File: src/rtl/pc_sequencer.sv
// pc_sequencer: fetch/branch controller driving the strobes of a nibble-split 8-bit program counter.
// Build option: define PCSEQ_COND_BRANCH_EN to make JZ_OP a Z_FLAG-conditional jump.
module pc_sequencer (
    input  logic       Clk,
    input  logic       Rst,
    input  logic       RUN,
    input  logic [7:0] PC_ADDR,
    input  logic [3:0] MEM_DATA,
    input  logic       Z_FLAG,
    input  logic       EX_DONE,
    output logic       PC_INC,
    output logic       PCH_IN,
    output logic       PC_IN,
    output logic [3:0] BUS_OUT,
    output logic       BUS_OE,
    output logic       EX_REQ,
    output logic [3:0] EX_OP,
    output logic       HALTED,
    output logic       FAULT
);

    localparam logic [3:0] NOP_OP  = 4'h0;
    localparam logic [3:0] HALT_OP = 4'hD;
    localparam logic [3:0] JZ_OP   = 4'hE;
    localparam logic [3:0] JMP_OP  = 4'hF;

    typedef enum logic [3:0] {
        S_IDLE,
        S_FETCH,
        S_DECODE,
        S_EXEC,
        S_JHI,
        S_JINC,
        S_JLO,
        S_LDHI,
        S_LDLO,
        S_SKIP,
        S_HALT
    } state_t;

    state_t     state;
    state_t     state_nxt;
    logic [3:0] ir;
    logic [3:0] th;
    logic [3:0] tl;
    logic       take;
    logic       take_dec;
    logic       is_jump;
    logic       pc_top;
    logic       set_fault;

`ifdef PCSEQ_COND_BRANCH_EN
    assign is_jump  = (ir == JMP_OP) || (ir == JZ_OP);
    assign take_dec = (ir == JMP_OP) || Z_FLAG;
`else
    logic unused_z;
    assign unused_z = Z_FLAG;
    assign is_jump  = (ir == JMP_OP);
    assign take_dec = 1'b1;
`endif

    // The counter moves on the negedge, so by the next posedge PC_ADDR already
    // shows the advanced value. pc_top holds whether the address seen during
    // the first half of the current cycle was 8'hFF, which is what the overflow
    // decision and the increment suppression must look at.
    always_ff @(posedge Clk) begin
        if (Rst) begin
            state  <= S_IDLE;
            ir     <= 4'h0;
            th     <= 4'h0;
            tl     <= 4'h0;
            take   <= 1'b0;
            pc_top <= 1'b0;
            FAULT  <= 1'b0;
        end else begin
            state  <= state_nxt;
            pc_top <= (PC_ADDR == 8'hFF);
            if (set_fault) begin
                FAULT <= 1'b1;
            end
            case (state)
                S_FETCH:  if (RUN) ir <= MEM_DATA;
                S_DECODE: take <= take_dec;
                S_JHI:    th <= MEM_DATA;
                S_JLO:    tl <= MEM_DATA;
                default:  ;
            endcase
        end
    end

    always_comb begin
        state_nxt = state;
        PC_INC    = 1'b0;
        PCH_IN    = 1'b0;
        PC_IN     = 1'b0;
        BUS_OUT   = 4'h0;
        BUS_OE    = 1'b0;
        EX_REQ    = 1'b0;
        EX_OP     = 4'h0;
        HALTED    = 1'b0;
        set_fault = 1'b0;
        case (state)
            S_IDLE: begin
                if (RUN) state_nxt = S_FETCH;
            end
            S_FETCH: begin
                state_nxt = RUN ? S_DECODE : S_IDLE;
            end
            S_DECODE: begin
                if (ir == HALT_OP) begin
                    state_nxt = S_HALT;
                end else if (pc_top) begin
                    set_fault = 1'b1;
                    state_nxt = S_HALT;
                end else begin
                    PC_INC = 1'b1;
                    if (ir == NOP_OP)  state_nxt = S_FETCH;
                    else if (is_jump)  state_nxt = S_JHI;
                    else               state_nxt = S_EXEC;
                end
            end
            S_EXEC: begin
                EX_REQ = 1'b1;
                EX_OP  = ir;
                if (EX_DONE) state_nxt = S_FETCH;
            end
            S_JHI: begin
                state_nxt = S_JINC;
            end
            S_JINC: begin
                if (pc_top) begin
                    set_fault = 1'b1;
                    state_nxt = S_HALT;
                end else begin
                    PC_INC    = 1'b1;
                    state_nxt = S_JLO;
                end
            end
            S_JLO: begin
                state_nxt = take ? S_LDHI : S_SKIP;
            end
            // High nibble always goes first; the two loads never overlap.
            S_LDHI: begin
                BUS_OE    = 1'b1;
                BUS_OUT   = th;
                PCH_IN    = 1'b1;
                state_nxt = S_LDLO;
            end
            S_LDLO: begin
                BUS_OE    = 1'b1;
                BUS_OUT   = tl;
                PC_IN     = 1'b1;
                state_nxt = S_FETCH;
            end
            S_SKIP: begin
                if (pc_top) begin
                    set_fault = 1'b1;
                    state_nxt = S_HALT;
                end else begin
                    PC_INC    = 1'b1;
                    state_nxt = S_FETCH;
                end
            end
            S_HALT: begin
                HALTED = 1'b1;
            end
            default: state_nxt = S_IDLE;
        endcase
    end

endmodule

File: config.mk
export PLATFORM = ihp-sg13g2
export DESIGN_NAME = pc_sequencer
export DESIGN_NICKNAME = d
export VERILOG_FILES = /design/src/rtl/pc_sequencer.sv
export SDC_FILE = /design/constraint.sdc
export NUM_CORES = 1
export LEC_CHECK = 0
export BUFFER_PORTS_ARGS = -buffer_cell sg13g2_buf_2
export CORE_MARGIN = 20
export CORE_UTILIZATION = 40
export DETAILED_ROUTE_END_ITERATION = 12
export PLACE_DENSITY = 0.62
export SLEW_MARGIN = 20
export SYNTH_ARGS = -nofsm -noshare
export SYNTH_HDL_FRONTEND = slang
export SYNTH_SLANG_ARGS = --single-unit
File: constraint.sdc
create_clock -name Clk -period 1.7 [get_ports Clk]
set_input_delay 0.34 -clock Clk [delete_from_list [all_inputs] [get_ports Clk]]
set_output_delay 0.34 -clock Clk [all_outputs]
set_load 0.005 [all_outputs]
==> results of run 1 <==
-- layout by cell type, fill, tap and decap left out, drive strengths merged, types with 8 or more instances in the layout --
cell	n
inv	12
mux2	9
tiehi	19
nor2b	15
dfrbpq	19
and2	9
nand2	9
buf	42
nand3	8
a21oi	14
-- layer usage --
layer   track usage  vias to the layer above  wire length, um
Metal5            0                        -                0
Metal4            0                        0               59
Metal3       0.0827                       10             2080
Metal2        0.121                      478             2180
Metal1            -                      591                -
-- logic make-up (layout without fill, tap and decap cells) --
| kind of cell | Yosys count | in the layout | synth area share |
|---|---|---|---|
| multiplexers | 9 | 9 | 0.0749 |
| XOR/XNOR | 1 | 1 | 0.00666 |
| AND/OR/NAND/NOR | 67 | 67 | 0.283 |
| buffers and inverters | 21 | 54 | 0.0816 |
| flip-flops | 19 | 19 | 0.427 |
| AO/OA/AOI/OAI | 28 | 28 | 0.123 |
| other | 1 | 19 | 0.00333 |
-- path summary, 6_finish.rpt --
check,from,end,slack (ns),cells past startpoint
max,state[3],PC_INC,0.22,6
min,FAULT,FAULT,0.28,2
max reg2reg,state[3],th[1],0.50,6
min reg2reg,FAULT,FAULT,0.28,2
-- power breakdown --
group          total, mW  switching (mW)  internal (mW)
Combinational      0.207           0.109         0.0976
Sequential         0.660          0.0198          0.641
Clock              0.215           0.105          0.110
-- tightest hold or removal path, delay by kind of cell, from the launching register on --
kind,cells,cell delay [ns]
AO/OA/AOI/OAI,1,0.04
flip-flops,1,0.18
AND/OR/NAND/NOR,1,0.03
-- cell type report --
cell class / instances / area, um^2
Clock inverter: 1 / 5.44
Clock buffer: 5 / 72.6
Multi-Input combinational cell: 105 / 1060
Sequential cell: 19 / 931
Fill cell: 295 / 2400
Timing Repair Buffer: 37 / 323
Tie cell: 19 / 138
Inverter: 11 / 59.9
-- state kept, by name (all words and copies together) (netlist names) --
register,flops
th,4
state,4
take,1
ir,4
pc_top,1
tl,4
FAULT,1
==> results.json, run 1 <==
{
  "nNetsFinal": 215,
  "layoutNonFillerInstCount": 197,
  "tns_ns": 0,
  "power.leakage_nw": 161,
  "cts_tree": "built",
  "gp_congestion": 0.562,
  "dieHeight_um": 114,
  "crit_family": "simple AND/OR/NAND/NOR gates",
  "clock-sinks": 19,
  "synth_seq_area_share": 0.427,
  "yosys.area.top_type": "dfrbpq_1",
  "power.total_mw": 1.08,
  "tightestPinTransition_ns": 0.214,
  "place_area_um2": 2510,
  "synth_seq_cells": 19,
  "rows": 18,
  "netlist_instances": 146,
  "wl_per_cell_um": 21.9,
  "fin_worst_skew_ns": 0.00350,
  "place_hpwl_um": 3460,
  "grt_overflow": 0,
  "core_region_area_um2": 5000,
  "diodes": 0,
  "p_per_area_nw_per_um2": 417,
  "totalWireLength_um": 4320,
  "min_path_type": "flip-flop to flip-flop",
  "cts-root-buf": "buf_4",
  "critPathCaptureType": "output port",
  "die_width_um": 114,
  "yosysUniqueCellTypes": 28,
  "dp.cells": 191,
  "avgSynthCellArea_um2": 14.9,
  "max_slew_margin": 0.915,
  "crit_slowest_cell": "dfrbpq_1",
  "setup_viol": 0,
  "grt_use_total": 0.0498,
  "antenna_found_initial": 0,
  "status": "complete, no violations",
  "ctsResizeCount": 0,
  "grt_pass1_wl_um": 6900,
  "clkSlewWorstSetupHoldPaths_ns": 0.04,
  "antenna_left": 0,
  "max_freq_mhz": 677,
  "cts_hold_buf": 0,
  "yosys-top-cells-count": "dfrbpq_1 (19), a21oi_1 (14), nor2b_1 (14), inv_1 (11)",
  "vias": 1079,
  "cap_viol_max_count": 0,
  "pin_count": 32,
  "critPathKind": "flip-flop to output port",
  "holdWs_ns": 0.284,
  "clk_latency_ns": 0.19,
  "htreeDepth": 2,
  "hold_viol_final": 0,
  "synth_warnings": 1,
  "die_area_um2": 13000,
  "portBuffers": 30,
  "initial_core_util": 0.436,
  "drt_iter0_markers": 73,
  "cts_setup_buffers": 0,
  "grt_max_degree": 9,
  "vias_per_cell": 5.48,
  "finalMaxSlewViolations": 0,
  "numCtsBuffers": 5,
  "path_buf_inv": 2,
  "start_kind": "flip-flop",
  "grt_pass1_vias": 1125,
  "finalCritPeriodShare": 0.869,
  "drv_fanout": 0,
  "synth_area_um2": 2180,
  "slowest_delay_ns": 0.23,
  "max-vdd-ir-drop_mv": 2.44,
  "drcViolationCount": 0,
  "fin_crit_ns": 1.48,
  "timing.final.ws_setup_ns": 0.223,
  "synthTopCellsByArea": "dfrbpq_1 (43%), mux2_1 (7.5%), a21oi_1 (5.8%)",
  "synth_top_area_share": 0.427,
  "area_growth_pct": 19.0,
  "crit_required_ns": 1.36,
  "cp_cell_sequence": "buf_1 > nor2_2 > nand2_1 > o21ai_1 > and2_1 > buf_2",
  "utilization": 0.519,
  "drive_gt1_frac": 0.198,
  "rsz0062_at_grt": "false",
  "cp_max_fo": 7,
  "place_ws_ns": 0.439,
  "dr.pass1.iters": 4,
  "arrival_ns": 1.14,
  "cts_buffer_depth": 2,
  "tap-cell-count": 0,
  "final_cell_area_um2": 2590,
  "yosysMostFrequentCell": "dfrbpq_1",
  "ys.flop_type": "dfrbpq_1"
}
No activity file was read; power rests on OpenSTA's default activity.
==> run 2, diff against run 1 <==
--- a/config.mk
+++ b/config.mk
@@ -8,2 +8,4 @@
 export BUFFER_PORTS_ARGS = -buffer_cell sg13g2_buf_2
+export CELL_PAD_IN_SITES_DETAIL_PLACEMENT = 1
+export CELL_PAD_IN_SITES_GLOBAL_PLACEMENT = 1
 export CORE_MARGIN = 20
@@ -11,3 +13,3 @@
 export DETAILED_ROUTE_END_ITERATION = 12
-export PLACE_DENSITY = 0.62
+export PLACE_DENSITY = 0.78
 export SLEW_MARGIN = 20
==> constraint.sdc (replaced) <==
create_clock -name Clk -period 1.7 [get_ports Clk]
set_input_delay 0.17 -clock Clk [delete_from_list [all_inputs] [get_ports Clk]]
set_output_delay 0.17 -clock Clk [all_outputs]
set_load 0.005 [all_outputs]
==> results.json, run 2 (synthesized netlist as in run 1, its figures left out) <==
{
  "grt_overflow": 0,
  "max-vdd-ir-drop_mv": 2.85,
  "arrival_ns": 1.15,
  "critPathKind": "flip-flop to output port",
  "totalWireLength_um": 4800,
  "vias_per_cell": 5.51,
  "cp_max_fo": 8,
  "start_kind": "flip-flop",
  "crit_family": "simple AND/OR/NAND/NOR gates",
  "min_path_type": "input pin to flip-flop",
  "vias": 1086,
  "antenna_found_initial": 0,
  "critPathCaptureType": "output port",
  "nNetsFinal": 215,
  "route.metal4.wl_um": 140,
  "diodes": 0,
  "dr.pass1.iters": 4,
  "tns_ns": 0,
  "numCtsBuffers": 5,
  "setup_viol": 0,
  "htreeDepth": 2,
  "grt_pass1_wl_um": 7390,
  "path_buf_inv": 2,
  "drt_iter0_markers": 31,
  "grt_max_degree": 9,
  "dieHeight_um": 114,
  "max_freq_mhz": 757,
  "cts_buffer_depth": 2,
  "status": "complete, no violations",
  "finalCritPeriodShare": 0.777,
  "core_region_area_um2": 5000,
  "wl_per_cell_um": 24.4,
  "layout_commonest_cell": "buf_2",
  "tap-cell-count": 0,
  "clock-sinks": 19,
  "crit_required_ns": 1.53,
  "fin_crit_ns": 1.32,
  "tightestPinTransition_ns": 0.226,
  "cts_setup_buffers": 0,
  "finalMaxSlewViolations": 0,
  "drcViolationCount": 0,
  "place_hpwl_um": 3940,
  "fillers": 376,
  "drt-metal2-wl_um": 2630,
  "die_width_um": 114,
  "drv_fanout": 0,
  "layout_common_cells": "buf_2 (30), dfrbpq_1 (19), tiehi (19), nor2b_1 (14), a21oi_1 (14)",
  "antenna_left": 0,
  "cts_hold_buf": 0,
  "p_per_area_nw_per_um2": 418,
  "pin_count": 32,
  "grt_use_total": 0.0535,
  "drive_gt1_frac": 0.198,
  "cts_tree": "built",
  "ctsResizeCount": 0,
  "gp_congestion": 0.537,
  "slowest_delay_ns": 0.24,
  "crit_slowest_cell": "dfrbpq_1",
  "max_slew_margin": 0.910,
  "cap_viol_max_count": 0,
  "clk_latency_ns": 0.19,
  "hold_viol_final": 0,
  "utilization": 0.519,
  "power.leakage_nw": 140,
  "holdWs_ns": 0.138,
  "fin_worst_skew_ns": 0.00547,
  "portBuffers": 30,
  "rows": 18,
  "cts-root-buf": "buf_4",
  "metal3WireLength_um": 2030,
  "initial_core_util": 0.436,
  "grt_pass1_vias": 1150,
  "area_growth_pct": 19.0,
  "die_area_um2": 13000,
  "rsz0062_at_grt": "false",
  "clkSlewWorstSetupHoldPaths_ns": 0.04,
  "cp_cell_sequence": "buf_1 > nor2b_1 > nand2_1 > o21ai_1 > and2_1 > buf_2"
}
==> run 2: path summary, 6_finish.rpt <==
path                               start     end  slack, ns  depth (start not counted)
worst max register to register  state[3]   th[1]       0.49                          6
worst max-delay path            state[0]  PC_INC       0.38                          6
worst min register to register     FAULT   FAULT       0.29                          2
worst min-delay path                 Rst    take       0.14                          2
==> run 2: per-stage QoR <==
step | setup WS (ns) | total power [mW] | instances | cell area [um^2]
2_1_floorplan | 0.799 | 0.833 | 164 | 2310
3_3_place_gp | 0.531 | 0.872 | 191 | 2510
3_5_place_dp | 0.502 | 0.880 | 191 | 2510
4_1_cts | 0.368 | 1.09 | 197 | 2590
5_1_grt | 0.291 | 1.14 | 197 | 2590
6_report | 0.380 | 1.08 | 197 | 2590
==> run 2: final cells by class <==
class,count,area (um^2),share of cell area
Multi-Input combinational cell,105,1060,0.410
Sequential cell,19,931,0.359
Timing Repair Buffer,37,323,0.125
Tie cell,19,138,0.0532
Clock buffer,5,72.6,0.0280
Inverter,11,59.9,0.0231
Clock inverter,1,5.44,0.00210
==> run 2: layer usage <==
layer / GRT usage / part of all wire / vias to the layer above
Metal5: 0 / 0 / -
Metal4: 0 / 0.029 / 0
Metal3: 0.0784 / 0.42 / 24
Metal2: 0.144 / 0.55 / 471
Metal1: - / - / 591
==> run 2: report_power, final <==
group          switching [mW]  internal (mW)  total [mW]
clock network           0.101          0.110       0.211
registers              0.0202          0.641       0.661
logic                   0.113         0.0976       0.211
==> run 3, diff against run 2 <==
- ABC_AREA: default -> 1
- PLACE_DENSITY: 0.78 -> 0.81
- clock period: 1.7 -> 1.3 ns (I/O delays scaled with it)
==> results.json, run 3 <==
{
  "status": "complete, no violations",
  "p_clk_frac": 0.175,
  "pin_count": 32,
  "ys.flop_type": "dfrbpq_1",
  "layout_common_cells": "buf_2 (30), inv_1 (24), nand2_1 (22), o21ai_1 (20), nor2_1 (20)",
  "drcViolationCount": 0,
  "die_width_um": 112,
  "grt_pass1_wl_um": 7750,
  "numCtsBuffers": 5,
  "fin_crit_ns": 1.21,
  "cts_tree": "built",
  "sw_frac_of_total": 0.267,
  "tightestPinTransition_ns": 0.220,
  "min_path_type": "input pin to flip-flop",
  "clock-sinks": 19,
  "setup_viol": 0,
  "cap_viol_max_count": 0,
  "crit_required_ns": 1.17,
  "nNetsFinal": 233,
  "dr.pass1.iters": 4,
  "yosysMostFrequentCell": "inv_1",
  "synth_warnings": 1,
  "antenna_found_initial": 0,
  "r2r_setup_slack_ns": 0.28,
  "power_switching_mw": 0.423,
  "core_region_area_um2": 4870,
  "critPathCaptureType": "output port",
  "totalWireLength_um": 4590,
  "max_freq_mhz": 828,
  "portBuffers": 30,
  "seqPwrFrac": 0.585,
  "cts_hold_buf": 0,
  "p_int_mw": 1.16,
  "yosys-top-cells-count": "inv_1 (23), nand2_1 (22), nor2_1 (21), o21ai_1 (20)",
  "diodes": 0,
  "vias_per_cell": 5.17,
  "avgSynthCellArea_um2": 12.9,
  "vias": 1112,
  "initial_core_util": 0.422,
  "dieHeight_um": 112,
  "critPathKind": "flip-flop to output port",
  "drt_iter0_markers": 90,
  "tap-cell-count": 0,
  "gp_congestion": 0.514,
  "arrival_ns": 1.08,
  "tns_ns": 0,
  "p_comb_frac": 0.240,
  "grt_pass1_vias": 1251,
  "max-vdd-ir-drop_mv": 6.30,
  "clk_latency_ns": 0.19,
  "drive_gt1_frac": 0.233,
  "synthTopCellsByArea": "dfrbpq_1 (45%), o21ai_1 (8.8%), a21oi_1 (8.4%)",
  "p_per_area_nw_per_um2": 620,
  "htreeDepth": 2,
  "synth_top_area_share": 0.453,
  "cp_max_fo": 8,
  "place_area_um2": 2470,
  "grt_overflow": 0,
  "netlist_instances": 159,
  "synth_area_um2": 2060,
  "synth_seq_area_share": 0.453,
  "area_growth_pct": 24.2,
  "cts-root-buf": "buf_4",
  "max_slew_margin": 0.912,
  "drv_fanout": 0,
  "synth_seq_cells": 19,
  "yosysUniqueCellTypes": 17,
  "die_area_um2": 12500,
  "final_cell_area_um2": 2550,
  "yosys.area.top_type": "dfrbpq_1",
  "rsz0062_at_grt": "false",
  "finalMaxSlewViolations": 0,
  "hold_viol_final": 0,
  "timing.final.ws_setup_ns": 0.0921,
  "finalCritPeriodShare": 0.929,
  "rows": 18,
  "wl_per_cell_um": 21.4,
  "antenna_left": 0,
  "place_ws_ns": 0.295,
  "clkSlewWorstSetupHoldPaths_ns": 0.04,
  "start_kind": "flip-flop",
  "layout_commonest_cell": "buf_2",
  "cts_buffer_depth": 2,
  "grt_use_total": 0.0564,
  "power.leakage_nw": 131,
  "grt_max_degree": 9,
  "fin_worst_skew_ns": 0.00411,
  "place_hpwl_um": 3800
}
-- run 3: metal layers --
metal | wire (um) | track usage
Metal2 | 2740 | 0.155
Metal5 | 0 | 0
Metal3 | 1800 | 0.0800
Metal4 | 44 | 0.00118
-- run 3: what timing repair did --
item,in CTS,in global routing
setup buffers,0,0
endpoints found under the setup margin,0,4
resized for setup,0,1
-- run 3: layout make-up --
class / instances / area, um^2
clock inverter: 1 / 5.44
sequential: 19 / 931
fill: 376 / 2310
tie: 19 / 138
clock buffer: 5 / 72.6
inverter: 27 / 161
timing repair buffer: 34 / 301
multi-input combinational: 110 / 943
-- run 3: cells by family (layout without fill, tap and decap cells) --
kind of cell           count (synthesis)  after routing  share of synthesized area
other                                  1             19                    0.00353
flip-flops                            19             19                      0.453
AO/OA/AOI/OAI                         39             39                      0.172
buffers and inverters                 29             67                     0.0865
AND/OR/NAND/NOR                       71             71                      0.285
-- run 3: through the flow --
stage                     power, mW  std cells  hold slack [ns]   util
after floorplan                1.19        177            0.183      -
after global placement         1.30        209            0.271  0.508
after detailed placement       1.31        209            0.280  0.508
after CTS                      1.59        215           0.0786  0.524
after global routing           1.68        215           0.0767  0.525
final                          1.58        215           0.0807  0.525
-- run 3: final timing paths --
kind / start / end / depth (start not counted)
worst max-delay path: state[2] / BUS_OUT[3] / 5
worst max register to register: state[2] / state[3] / 6
worst min-delay path: Rst / take / 2
worst min register to register: tl[2] / tl[2] / 2
-- run 3: worst max-delay path: stages, from the launching register on --
cell,delay [ns]
dfrbpq_1,0.24
inv_4,0.04
nor2_2,0.18
nand2_2,0.19
o21ai_1,0.13
buf_2,0.11
-- run 3: power groups by stage --
stage / Clock (mW) / Sequential, mW / Combinational (mW)
floorplan: 0 / 0.930 / 0.259
CTS: 0.286 / 0.928 / 0.380
finish: 0.277 / 0.927 / 0.380
global route: 0.308 / 0.936 / 0.440
global placement: 0 / 0.935 / 0.360
detailed placement: 0 / 0.937 / 0.377
